===== src/rtl/dl_lshift_arb_pkg.sv =====
// Shared defaults for the round-robin left-shift arbiter.
// Derived widths stay local to each module.
package dl_lshift_arb_pkg;
  localparam int DEF_NUM_BITS = 32;
  localparam int DEF_NUM_REQ  = 4;
endpackage


===== src/rtl/dl_lshift.sv =====
// Combinational logical left shifter: zero fill, result truncated to NUM_BITS.
module dl_lshift #(
  parameter  int NUM_BITS       = 32,
  localparam int NUM_SHIFT_BITS = $clog2(NUM_BITS)
) (
  input  logic [NUM_BITS-1:0]       i_data,
  input  logic [NUM_SHIFT_BITS-1:0] i_shamt,
  output logic [NUM_BITS-1:0]       o_data
);
  assign o_data = i_data << i_shamt;
endmodule


===== src/rtl/dl_lshift_arb.sv =====
// Round-robin arbiter time-sharing one left shifter among NUM_REQ requesters.
// Registered, id-tagged valid/ready result channel with one-cycle latency.
module dl_lshift_arb
  import dl_lshift_arb_pkg::*;
#(
  parameter  int NUM_BITS       = DEF_NUM_BITS,
  parameter  int NUM_REQ        = DEF_NUM_REQ,
  localparam int NUM_SHIFT_BITS = $clog2(NUM_BITS),
  localparam int ID_BITS        = $clog2(NUM_REQ)
) (
  input  logic                                clk,
  input  logic                                rst_n,
  input  logic [NUM_REQ-1:0]                  req_valid,
  output logic [NUM_REQ-1:0]                  req_ready,
  input  logic [NUM_REQ*NUM_BITS-1:0]         req_in,
  input  logic [NUM_REQ*NUM_SHIFT_BITS-1:0]   req_shamt,
  output logic                                out_valid,
  input  logic                                out_ready,
  output logic [NUM_BITS-1:0]                 out_data,
  output logic [ID_BITS-1:0]                  out_id
);

  // Handshake rule on every channel: a transfer happens on a rising edge where
  // valid and ready are both high; valid never waits on ready, ready may follow valid.

  logic                      r_out_valid;
  logic [NUM_BITS-1:0]       r_out_data;
  logic [ID_BITS-1:0]        r_out_id;
  logic [ID_BITS-1:0]        r_rr_ptr;

  logic                      w_load_en;
  logic                      w_any;
  logic                      w_xfer;
  logic [ID_BITS-1:0]        w_winner;
  logic [ID_BITS-1:0]        w_next_ptr;
  logic [NUM_REQ-1:0]        w_grant;
  logic [NUM_BITS-1:0]       w_sel_data;
  logic [NUM_SHIFT_BITS-1:0] w_sel_shamt;
  logic [NUM_BITS-1:0]       w_shift;

  assign w_load_en = ~r_out_valid | out_ready;

  // First valid requester at or above the pointer, wrapping around.
  always_comb begin
    int idx;
    idx      = 0;
    w_any    = 1'b0;
    w_winner = '0;
    w_grant  = '0;
    for (int k = 0; k < NUM_REQ; k++) begin
      idx = int'(r_rr_ptr) + k;
      if (idx >= NUM_REQ) idx = idx - NUM_REQ;
      if (!w_any && req_valid[idx]) begin
        w_any        = 1'b1;
        w_winner     = idx[ID_BITS-1:0];
        w_grant[idx] = 1'b1;
      end
    end
  end

  assign req_ready  = w_load_en ? w_grant : '0;
  assign w_xfer     = w_load_en & w_any;
  assign w_next_ptr = (w_winner == ID_BITS'(NUM_REQ - 1)) ? '0 : w_winner + 1'b1;

  assign w_sel_data  = req_in[w_winner*NUM_BITS +: NUM_BITS];
  assign w_sel_shamt = req_shamt[w_winner*NUM_SHIFT_BITS +: NUM_SHIFT_BITS];

  dl_lshift #(
    .NUM_BITS (NUM_BITS)
  ) u_lshift (
    .i_data  (w_sel_data),
    .i_shamt (w_sel_shamt),
    .o_data  (w_shift)
  );

  // Drain without a new winner only clears valid; data and id keep their last values.
  always_ff @(posedge clk or negedge rst_n) begin
    if (!rst_n) begin
      r_out_valid <= 1'b0;
      r_out_data  <= '0;
      r_out_id    <= '0;
      r_rr_ptr    <= '0;
    end else if (w_load_en) begin
      if (w_xfer) begin
        r_out_valid <= 1'b1;
        r_out_data  <= w_shift;
        r_out_id    <= w_winner;
        r_rr_ptr    <= w_next_ptr;
      end else begin
        r_out_valid <= 1'b0;
      end
    end
  end

  assign out_valid = r_out_valid;
  assign out_data  = r_out_data;
  assign out_id    = r_out_id;

endmodule


===== config.mk =====
export PLATFORM = asap7
export DESIGN_NAME = dl_lshift_arb
export DESIGN_NICKNAME = d
export VERILOG_FILES = /design/src/rtl/dl_lshift_arb_pkg.sv /design/src/rtl/dl_lshift.sv /design/src/rtl/dl_lshift_arb.sv
export SDC_FILE = /design/constraint.sdc
export NUM_CORES = 1
export LEC_CHECK = 0
export BUFFER_PORTS_ARGS = -buffer_cell BUFx4_ASAP7_75t_R
export CAP_MARGIN = 10
export CORE_MARGIN = 1
export CORE_UTILIZATION = 30
export CORNER = BC
export DETAILED_ROUTE_END_ITERATION = 12
export GPL_ROUTABILITY_DRIVEN = 0
export GPL_TIMING_DRIVEN = 0
export SLEW_MARGIN = 20
export SYNTH_ARGS = -nofsm -noshare
export SYNTH_HDL_FRONTEND = slang
export SYNTH_HIERARCHICAL = 1
export SYNTH_MINIMUM_KEEP_SIZE = 0
export SYNTH_SLANG_ARGS = --single-unit

===== constraint.sdc =====
# times in ps, capacitances in fF
create_clock -name clk -period 450 [get_ports clk]
set_clock_uncertainty 20 [all_clocks]
set_input_delay 45 -clock clk [delete_from_list [all_inputs] [get_ports clk]]
set_output_delay 45 -clock clk [all_outputs]
set_load 1 [all_outputs]

### After elaboration in Yosys (flattened, before gate mapping)

Index checks and enable logic that the tools add are counted.

| storage, ports and cells | value |
|---|---|
| flip-flop bits (word level) | 37 |
| bits of input ports | 155 |
| output and inout bits | 39 |
| word-level logic and storage cells | 85 |

| operators by class | value |
|---|---|
| add/subtract/negate cells | 8 |
| multiply operators | 1 |
| $lt $le $gt $ge | 12 |
| equal/unequal tests | 1 |
| shifts and indexed selects | 3 |
| multiplexer cells | 39 |
| bitwise operators | 6 |
| reductions and logical operators | 11 |

Operators by type and width:

| operator | number |
|---|---|
| $ge 32x1->1 const B | 4 |
| $lt 32x4->1 const B | 4 |
| $mux 32 | 4 |
| $shiftx 128x8->32 | 1 |
| $shl 32x5->32 | 1 |
| $mux 4 | 5 |
| $shiftx 20x6->5 | 1 |
| $mux 1 | 17 |
| $or 4x4->4 | 3 |
| $sub 3x3->4 const B | 3 |
| $mux 2 | 5 |
| $ge 3x3->1 const B | 3 |
| $bmux 1 s2 | 4 |
| $demux 1 s2 | 4 |
| $logic_and 1x1->1 | 7 |
| $add 2x2->3 const B | 2 |
| $mul 2x3->5 const B | 1 |
| $sub 2x3->4 const B | 1 |
| $add 2x1->3 const B | 1 |
| $ge 2x3->1 const B | 1 |
| $logic_not 1->1 | 3 |
| $add 2x1->2 const B | 1 |
| $eq 2x2->1 const B | 1 |
| $reduce_and 2->1 | 1 |
| other kinds (3) | 3 |

### Logic depth before layout (Yosys ltp)

Gate-level depths: netlist of the first run.

| depth | value |
|---|---|
| depth after elaboration | 18 |
| gate-level depth with buffers | 17 |
| mapped depth without buffers | 13 |

### Modules after synthesis

Netlist of the first run, hierarchy kept.

By module, submodules not included:

| module | times used | cells an instance | area each (sq um) | sequential area each (sq um) |
|---|---|---|---|---|
| dl_lshift_arb | 1 | 401 | 51.555 | 14.026 |
| dl_lshift | 1 | 278 | 29.014 | 0.000 |

### Worst setup path after synthesis of the first run

No wires, ideal clock.

| timing path | value |
|---|---|
| kind | reg2reg |
| start | register r_rr_ptr[0] |
| end | register r_out_data[30] (netlist: out_data[30]) |
| library setup time | 14.8 ps |
| arrival | 331.2 ps |
| required time | 415.2 ps |
| path slack | 84.0 ps |
| stages on the path, launching flop included | 17 |
| buffers on the path | 4 |
| period minus slack after synthesis | 366.0 ps |
| cell sequence | DFFASRHQNx1 AO21x1 NAND2x1 BUFx2 BUFx2 OA211x2 AOI21x1 AOI21x1 BUFx3 BUFx2 OA211x2 AOI21x1 NOR3x1 OR4x1 OAI21x1 AND2x2 AO21x1 |

| on the way | value |
|---|---|
| cells in the longest elaborated chain, start to end | 18 |
| elaborated cells between the ends (all ways) | 47 |
| those cells by class | add/sub: 7; mul: 1; order compare: 4; shift: 3; mux: 24; bitwise: 1; reduce/logical: 7 |

RTL lines:

| item | line | text |
|---|---|---|
| from (decl) | dl_lshift_arb.sv:29 | `logic [ID_BITS-1:0] r_rr_ptr;` |
| from (signal assigned) | dl_lshift_arb.sv:88 | `r_rr_ptr <= w_next_ptr;` |
| branches (longest 14 deep; another with $sub 3x3->4) | -- |  |
| $mux 2 * | dl_lshift_arb.sv:53 | `if (!w_any && req_valid[idx]) begin` |
| $mul 2x3->5 * | dl_lshift_arb.sv:66 | `assign w_sel_shamt = req_shamt[w_winner*NUM_SHIFT_BITS +: NUM_SHIFT_BITS];` |
| $shiftx 20x6->5 * | dl_lshift_arb.sv:66 |  |
| via w_sel_shamt[0] | dl_lshift_arb.sv:38 | `logic [NUM_SHIFT_BITS-1:0] w_sel_shamt;` |
| $shl 32x5->32 * | dl_lshift.sv:10 | `assign o_data = i_data << i_shamt;` |
| via w_shift[30] | dl_lshift_arb.sv:39 | `logic [NUM_BITS-1:0] w_shift;` |
| to (signal assigned) | dl_lshift_arb.sv:86 | `r_out_data <= w_shift;` |
| to (decl) | dl_lshift_arb.sv:27 | `logic [NUM_BITS-1:0] r_out_data;` |

Mark *: on every way through the listed nets, which the timed path passes. The select of a mux whose other input is x is not followed.
A chain may end at the register's enable or synchronous reset.

### Final worst setup path of the first run

| timing path | value |
|---|---|
| start | register r_rr_ptr[0] |
| end | register r_out_data[31] (netlist: out_data[31]) |

Same word-level chain as after synthesis.

==> impl_metrics.yaml, run 1 <==
route:
  post_drt_via_cell_ratio: 7.23
  post_drt_wl_per_cell_um: 2.38
  totalWireLength_um: 2470
  drt.antenna.violating_nets: 0
  drcViolationCount: 0
  via_count: 7495
  drt_pass1_iterations: 4
  detail_route.iter0.violations: 206
outcome:
  run_status: "completed"
timing:
  number_of_setup_violations_in_the_final_report: 0
  final_period_minus_worst_setup_slack_ps: 418
  grt_setup_unrepaired: "no"
  worst_pin_slew_ps: 80.2
  finalCritPeriodShare_pct: 92.8
  layout_setup_ws_ps: 32.4
  timing.setup.tns_ps: 0
  max_slew_vio_count: 0
  slew_headroom_pct: 74.9
  timing_hold_violations_final: 0
  fmaxAchievable_ghz: 2.39
critical_path:
  reg2reg_depth: 14
  critical_path.cell_chain: "AO21x1, BUFx2, BUFx2, OA211x2, AOI21x1, AOI21x1, INVx2, AND2x2, BUFx3, AOI221x1, AO222x2, OR3x1, AND2x2, AO21x1"
  crit_fanout: 10
  critical_path.startpoint: "r_rr_ptr[0]"
  worst-endpoint-arrival_ps: 437
  crit_path_cell_count: 14
  critical_path.top_delay_family: "compound AO/OA/AOI/OAI gates"
  cpMaxStageDelayCell: "DFFASRHQNx1_ASAP7_75t_R"
  critical-path-max-stage-delay_ps: 55
  critical_path_buf_inv_count: 4
  crit_required_ps: 469
  startpoint_type: "flop"
  critical_path_class: "flop to flop"
  r2r_start: "r_rr_ptr[0]"
  endpoint_kind: "flop"
clocking:
  tritoncts: "built"
  cts_setup_buffers: 0
  tritoncts_num_sinks: 37
  max_clock_buf_depth: 2
  ctsResizeCount: 0
  buffer_cell_driving_the_clock_tree_root: "BUFx4_ASAP7_75t_R"
  clkSlewWorstSetupHoldPaths_ps: 18
  clk_latency_ps: 43
  tritoncts.num_buffers: 5
  ctsHtreeMaxLevel: 2
finish:
  n_diodes: 0
  final_cells: 1037
  drive_gt1_share_pct: 51.3
  fill_cells: 1389
  final_net_count: 1071
  layout-area-overhead-vs-synth_pct: 31.9
  fin_area_um2: 106
logic_synthesis:
  yosysTopAreaCellShare_pct: 17.4
  number_of_unique_standard_cell_types_used_by_synthesis: 34
  avgSynthCellArea_um2: 0.119
  postSynth.asyncResetShare_pct: 100
  synthTopCellsByArea: "DFFASRHQNx1_ASAP7_75t_R (17%), AOI21x1_ASAP7_75t_R (15%), OA211x2_ASAP7_75t_R (13%), AOI211x1_ASAP7_75t_R (9.3%), AND2x2_ASAP7_75t_R (7.7%)"
  syn-cell-area_um2: 80.6
  most_common_cell_in_the_netlist: "AOI21x1_ASAP7_75t_R"
  synth_instances: 679
  ys_ff_latch: 37
  yosys_warnings: 33
  synth_common_cells: "AOI21x1_ASAP7_75t_R (101), OA211x2_ASAP7_75t_R (88), AND2x2_ASAP7_75t_R (71)"
  ys.flop_type: "DFFASRHQNx1_ASAP7_75t_R"
  synth-seq-area-share_pct: 17.4
  yosysTopAreaCell: "DFFASRHQNx1_ASAP7_75t_R"
grt:
  grt_max_degree: 38
  globalRoute.totalOverflow: 0
  number_of_global_route_vias_before_repair: 7014
  grt_usage_pct: 8.68
  grt_pass1_wl_um: 3800
run:
  timing.max_cap.violations: 0
floorplanning:
  die_w_um: 18.4
  die_h_um: 18.4
  die-area_um2: 338
  floorplan.initialDensity_pct: 30.5
  count_of_standard_cell_rows: 60
  design.core.area_um2: 264
  ioPinCount: 194
min_path:
  worstHoldPathType: "input pin to flop"
  min-delay-start: "out_ready"
  hold_depth: 3
pwr:
  leakage_nw: 57.0
  power_density_mw_per_mm2: 16500
  power.ir.vdd_worst_mv: 5.71
  design_power_total_mw: 1.76
place:
  post-place-ws_ps: 30.9
  io_buffer_count: 193
  dpl.cell_count: 1028
  post_dp_cell_area_um2: 105
  place.detailed.hpwl_um: 2120
[per-layer routing]
metal	track usage [%]	wire length (um)
M7	0	0
M6	0	0
M5	1.90	73
M4	4.86	324
M3	16.2	1120
M2	19.6	953
[final timing paths]
path / slack, ps / to
max: 32 / out_data[31]
min: 2 / out_valid
max reg2reg: 32 / out_data[31]
min reg2reg: 28 / out_data[28]
max in group asynchronous: 385 / out_id[1]
min in group asynchronous: 2 / out_data[20]
[per-stage QoR]
stage / hold WS [ps] / util, %
6_report: 1.72 / 40.2
3_5_place_dp: 27.7 / 39.9
4_1_cts: 1.28 / 40.2
5_1_grt: 0.118 / 40.2
2_1_floorplan: 8.10 / -
3_3_place_gp: 27.8 / 39.9
[layout by cell type, fill, tap and decap left out, drive strengths merged, types with 6 or more instances in the layout]
| master | count |
|---|---|
| OAI21 | 6 |
| BUF | 275 |
| AO22 | 32 |
| DFFASRHQN | 37 |
| AOI21 | 101 |
| OA211 | 88 |
| INV | 64 |
| OR3 | 7 |
| OR2 | 6 |
| AO21 | 57 |
| AOI221 | 6 |
| AND2 | 72 |
| AND3 | 11 |
| OA21 | 21 |
| NOR2 | 14 |
| AO221 | 11 |
| TIEHI | 37 |
| NAND2 | 18 |
| AOI211 | 43 |
[where the power goes]
group,internal (mW),switching [mW],leakage [nW]
clock,0.0439,0.0447,0.707
combinational,0.708,0.768,52.2
sequential,0.176,0.0166,4.09
[logic make-up after synthesis]
group | share of synthesized area, %
other | 0.0543
AND/OR/NAND/NOR | 14.8
AO/OA/AOI/OAI | 56.4
buffers and inverters | 11.3
flip-flops | 17.4
[timing repair]
action	4_1_cts	5_1_grt
hold endpoints to repair	37	0
hold buffers	1	0
endpoints found under the setup margin	0	0
[sequential cells by signal, indices dropped and copies added, names as in the netlist]
name	count
out_id	2
out_valid	1
r_rr_ptr	2
out_data	32
[cell type report]
class | instances | area [um^2] | share of cell area (%)
Tie cell | 37 | 1.62 | 1.52
Tap cell | 120 | 3.50 | 3.29
Buffer | 75 | 6.31 | 5.94
Clock inverter | 2 | 0.146 | 0.137
Multi-Input combinational cell | 504 | 57.4 | 54.0
Sequential cell | 37 | 14.0 | 13.2
Inverter | 62 | 2.78 | 2.62
Timing Repair Buffer | 194 | 19.8 | 18.6
Clock buffer | 6 | 0.744 | 0.699
[tightest hold or removal path, stage by stage]
cell and delay, ps:
BUFx4_ASAP7_75t_R 15, INVx1_ASAP7_75t_R 5, AO21x1_ASAP7_75t_R 13
Note: power is estimated with default switching activity, not from simulation.
==> run 2, diff against run 1 <==
ABC_AREA = 1   (was default)
ABC_CLOCK_PERIOD_IN_PS = 470   (was default)
clock period = 470 ps   (was 450 ps; I/O delays follow)
==> impl_metrics.yaml, run 2 <==
route:
  post_drt_via_cell_ratio: 6.54
  post_drt_wl_per_cell_um: 2.10
  via_count: 9150
  totalWireLength_um: 2940
  drcViolationCount: 0
  drt.antenna.violating_nets: 0
  drt_pass1_iterations: 4
  detail_route.iter0.violations: 120
critical_path:
  worst-endpoint-arrival_ps: 453
  critical_path_class: "flop to flop"
  crit_required_ps: 479
  critical_path.cell_chain: "BUFx6f, INVx3, NOR2x1, NOR2x2, NOR2x1, NOR2x1, AOI21x1, NAND2x1, BUFx6f, BUFx3, AOI21x1, OAI21x1, NAND2x1, BUFx6f, BUFx3, OR4x1, NAND2x1, AOI21x1, AOI21x1, AND3x1, AO21x1"
  crit_fanout: 10
  critical_path_buf_inv_count: 6
  cpMaxStageDelayCell: "DFFASRHQNx1_ASAP7_75t_R"
  critical-path-max-stage-delay_ps: 44
  critical_path.startpoint: "r_rr_ptr[0]"
  critical_path.most_common_cell: "AOI21x1_ASAP7_75t_R"
  reg2reg_to: "out_data[20]"
  r2r_start: "r_rr_ptr[0]"
  reg2reg_depth: 21
  endpoint: "out_data[20]"
  endpoint_kind: "flop"
  startpoint_type: "flop"
  ff2ff_setup_slack_ps: 26
  critical_path.top_delay_family: "simple AND/OR/NAND/NOR gates"
  crit_path_cell_count: 21
logic_synthesis:
  number_of_unique_standard_cell_types_used_by_synthesis: 34
  synth_common_cells: "INVx1_ASAP7_75t_R (194), AOI21x1_ASAP7_75t_R (191), OAI21x1_ASAP7_75t_R (156)"
  synthAdderAreaFrac_pct: 0
  synth_comb_area_leader: "compound AO/OA/AOI/OAI gates"
  synthTopCellsByArea: "AOI21x1_ASAP7_75t_R (20%), OAI21x1_ASAP7_75t_R (17%), DFFASRHQNx1_ASAP7_75t_R (13%), NAND2x1_ASAP7_75t_R (11%), NOR3x1_ASAP7_75t_R (11%)"
  complex_gate_fraction_of_the_synthesized_area_pct: 41.2
  yosysTopAreaCellShare_pct: 20.3
  synth_simple_gate_area_share_pct: 29.0
  syn-cell-area_um2: 110
  yosysTopAreaCell: "AOI21x1_ASAP7_75t_R"
  synth-seq-area-share_pct: 12.8
  ys.flop_type: "DFFASRHQNx1_ASAP7_75t_R"
  postSynth.asyncResetShare_pct: 100
  avgSynthCellArea_um2: 0.108
  ys_ff_latch: 37
  most_common_cell_in_the_netlist: "INVx1_ASAP7_75t_R"
  yosys_warnings: 33
  xor_and_xnor_area_share_after_synthesis_pct: 0.292
  synth_instances: 1022
finish:
  final_net_count: 1414
  most_common_cell_after_layout_fill_and_taps_aside: "BUFx4_ASAP7_75t_R"
  final_cells: 1399
  n_diodes: 0
  largest_register_ff_count: 32
  most-common-layout-cells: "BUFx4_ASAP7_75t_R (200), INVx1_ASAP7_75t_R (194), AOI21x1_ASAP7_75t_R (191)"
  layout-area-overhead-vs-synth_pct: 23.9
  drive_gt1_share_pct: 25.7
timing:
  fmaxAchievable_ghz: 2.25
  grt_setup_unrepaired: "no"
  max_slew_vio_count: 0
  timing_hold_violations_final: 0
  timing.setup.tns_ps: 0
  number_of_setup_violations_in_the_final_report: 0
  slew_headroom_pct: 73.3
  worst_pin_slew_ps: 85.3
  final_period_minus_worst_setup_slack_ps: 444
  finalCritPeriodShare_pct: 94.6
grt:
  grt_max_degree: 38
  number_of_global_route_vias_before_repair: 8749
  globalRoute.totalOverflow: 0
  grt_pass1_wl_um: 4600
  grt_usage_pct: 8.00
clocking:
  cts_setup_buffers: 0
  tritoncts_num_sinks: 37
  tritoncts: "built"
  buffer_cell_driving_the_clock_tree_root: "BUFx4_ASAP7_75t_R"
  ctsHtreeMaxLevel: 2
  clk_latency_ps: 42
  tritoncts.num_buffers: 5
  clkSlewWorstSetupHoldPaths_ps: 17
  max_clock_buf_depth: 2
outcome:
  run_status: "completed"
floorplanning:
  ioPinCount: 194
  floorplan.initialDensity_pct: 30.4
  die-area_um2: 447
  count_of_standard_cell_rows: 70
  die_w_um: 21.1
  design.core.area_um2: 361
  die_h_um: 21.1
place:
  io_buffer_count: 193
  place.detailed.hpwl_um: 2600
  dpl.cell_count: 1391
run:
  timing.max_cap.violations: 0
min_path:
  worstHoldPathType: "input pin to asynchronous set/reset pin"
run 2: cell count changes after synthesis, sizes merged, moves of 32 or more:
| cell | delta |
|---|---|
| INV | +141 |
| OAI21 | +150 |
| NAND2 | +125 |
| NOR3 | +72 |
| OA211 | -88 |
| AOI211 | -43 |
| AOI21 | +90 |
| AO22 | -32 |
| AND2 | -64 |
run 2: final cells by class:
cell class,count,area [um^2]
multi-input cells,698,77.6
repair buffers,194,19.8
inverters,203,9.19
tie cells,37,1.62
plain buffers,83,9.13
clock buffers,6,0.744
flip-flops and latches,37,14.0
clock inverters,1,0.0729
fillers,1881,225
well taps,140,4.08
run 2: cell families (layout without fill, tap and decap cells):
group / count (synthesis) / in the layout
AO/OA/AOI/OAI: 400 / 400
AND/OR/NAND/NOR: 296 / 296
buffers and inverters: 286 / 487
flip-flops: 37 / 37
XOR/XNOR: 2 / 2
other: 1 / 37
run 2: per-stage QoR:
step / setup WS (ps) / hold WS [ps] / cell area (um^2) / util (%)
detailed placement: 31.7 / 27.9 / 135 / 37.4
global route: 9.17 / 1.58 / 136 / 37.7
floorplan: 71.4 / 10.1 / 112 / -
finish: 25.6 / 2.74 / 136 / 37.7
CTS: 30.5 / 6.28 / 136 / 37.7
global placement: 33.6 / 27.8 / 135 / 37.4
run 2: how the worst min path moves through the flow:
stage	startpoint	to	slack, ps
2_1_floorplan	rst_n	out_data[0]	10
3_3_place_gp	out_data[12]	out_data[12]	28
3_5_place_dp	out_data[31]	out_data[31]	28
4_1_cts	rst_n	out_data[17]	6
5_1_grt	rst_n	out_data[17]	2
6_report	rst_n	out_data[17]	3
run 2: layer usage:
layer,GRT usage (%),part of all wire [%],wire (um)
M6,0,0,0
M7,0,0,0
M3,15.0,45,1340
M5,2.17,4.4,128
M2,18.6,40,1190
M4,3.35,9.8,289
run 2: what timing repair did:
item | CTS | global route
endpoints found under the hold margin | 22 | 0
setup endpoints to repair | 0 | 0
hold buffers | 1 | 0
gates resized for setup | 0 | 0
Power of run 2 is left out: the tool's default activity adds up to more than one toggle a clock period on the data nets, which glitch-free logic cannot reach.
==> run 3, diff against run 2 <==
CORE_UTILIZATION = 55   (was 30)
PLACE_DENSITY = 0.82   (was default)
==> impl_metrics.yaml, run 3 (synthesized netlist as in run 2, its figures left out) <==
timing:
  slew_headroom_pct: 75.8
  number_of_setup_violations_in_the_final_report: 0
  final_period_minus_worst_setup_slack_ps: 442
  finalCritPeriodShare_pct: 94.0
  timing.setup.tns_ps: 0
  grt_setup_unrepaired: "no"
  fmaxAchievable_ghz: 2.26
  worst_pin_slew_ps: 77.5
  fin_hold_ws_ps: 4.13
  timing_hold_violations_final: 0
  max_slew_vio_count: 0
clocking:
  ctsHtreeMaxLevel: 2
  tritoncts.num_buffers: 5
  ctsResizeCount: 0
  clk_latency_ps: 42
  tritoncts: "built"
  clkSlewWorstSetupHoldPaths_ps: 18
  tritoncts_num_sinks: 37
  cts_hold_buf: 1
  max_clock_buf_depth: 2
  buffer_cell_driving_the_clock_tree_root: "BUFx4_ASAP7_75t_R"
  cts_setup_buffers: 0
critical_path:
  critical-path-max-stage-delay_ps: 45
  reg2reg_to: "out_data[29]"
  ff2ff_setup_slack_ps: 28
  startpoint_type: "flop"
  critical_path_class: "flop to flop"
  critical_path.most_common_cell: "AOI21x1_ASAP7_75t_R"
  crit_required_ps: 479
  reg2reg_depth: 22
  worst-endpoint-arrival_ps: 451
  critical_path.cell_chain: "BUFx6f, INVx3, NOR2x1, NOR2x2, NOR2x1, NOR2x1, AOI21x1, NAND2x1, BUFx6f, BUFx3, AOI21x1, OAI21x1, NAND2x1, BUFx6f, BUFx2, AOI21x1, OAI21x1, AOI21x1, OAI21x1, NAND2x2, AND3x1, AO21x1"
  r2r_start: "r_rr_ptr[0]"
  cpMaxStageDelayCell: "DFFASRHQNx1_ASAP7_75t_R"
  crit_fanout: 10
  endpoint_kind: "flop"
floorplanning:
  die-area_um2: 260
  floorplan.initialDensity_pct: 55.6
  die_w_um: 16.1
  ioPinCount: 194
  design.core.area_um2: 198
  count_of_standard_cell_rows: 52
  die_h_um: 16.1
finish:
  most-common-layout-cells: "BUFx4_ASAP7_75t_R (200), INVx1_ASAP7_75t_R (194), AOI21x1_ASAP7_75t_R (191)"
  drive_gt1_share_pct: 25.8
  n_diodes: 0
  most_common_cell_after_layout_fill_and_taps_aside: "BUFx4_ASAP7_75t_R"
  final_net_count: 1414
  largest_register_ff_count: 32
  layout-area-overhead-vs-synth_pct: 22.9
  fill_cells: 1147
route:
  detail_route.iter0.violations: 120
  drt_pass1_iterations: 4
  drcViolationCount: 0
  route.m3.wl_um: 1190
  m2Wirelength_um: 904
  highest_layer: "M5"
  totalWireLength_um: 2570
  detailroute.wirelength.m4_um: 328
  post_drt_wl_per_cell_um: 1.88
  drt.antenna.violating_nets: 0
  via_count: 9091
  post_drt_via_cell_ratio: 6.66
grt:
  grt_pass1_wl_um: 4170
  grt_max_degree: 38
  number_of_global_route_vias_before_repair: 8783
  globalRoute.totalOverflow: 0
  grt_usage_pct: 12.2
place:
  io_buffer_count: 193
  place.detailed.hpwl_um: 2280
run:
  timing.max_cap.violations: 0
min_path:
  worstHoldPathType: "input pin to asynchronous set/reset pin"
outcome:
  run_status: "completed"
[run 3: cell count changes in the layout (fill, tap and decap cells not counted), sizes merged]
| cell | delta |
|---|---|
| BUF | +1 |
[run 3: layout make-up]
class	instances	area, um^2	share of cell area [%]
flip-flops and latches	37	14.0	10.4
well taps	104	3.03	2.24
inverters	203	9.19	6.80
multi-input cells	698	77.6	57.4
plain buffers	83	9.13	6.75
tie cells	37	1.62	1.20
clock inverters	1	0.0729	0.0539
repair buffers	194	19.8	14.6
clock buffers	7	0.758	0.561
[run 3: how the worst max path moves through the flow]
stage                            start           end  slack (ps)
after CTS                  r_rr_ptr[0]   out_data[6]          32
after detailed placement  req_valid[1]   out_data[6]          35
after global placement    req_valid[1]  out_data[29]          38
final                      r_rr_ptr[0]  out_data[29]          28
after floorplan            r_rr_ptr[0]   out_data[7]          71
after global routing       r_rr_ptr[0]  out_data[29]          14
[run 3: through the flow]
stage                     worst slack (ps)  utilization (%)  instances  cell area, um^2
after floorplan                       71.4                -       1058              112
after global placement                38.2             67.8       1355              134
after detailed placement              35.1             67.8       1355              134
after CTS                             31.8             68.3       1364              135
final                                 28.3             68.3       1364              135
after global routing                  14.1             68.3       1364              135
[run 3: routing by layer]
layer | GRT usage, % | vias to the layer above
M2 | 26.8 | 4706
M1 | - | 3741
M3 | 23.5 | 529
M7 | 0 | -
M6 | 0 | 0
M5 | 4.05 | 0
M4 | 5.40 | 115
[run 3: critical path: cells and delay by family, from the launching register on]
kind            cells  cell delay, ps
compound gates      8             106
buf+inv             6             127
flops               1              45
simple gates        8             118
Power of run 3 is left out for the same reason.
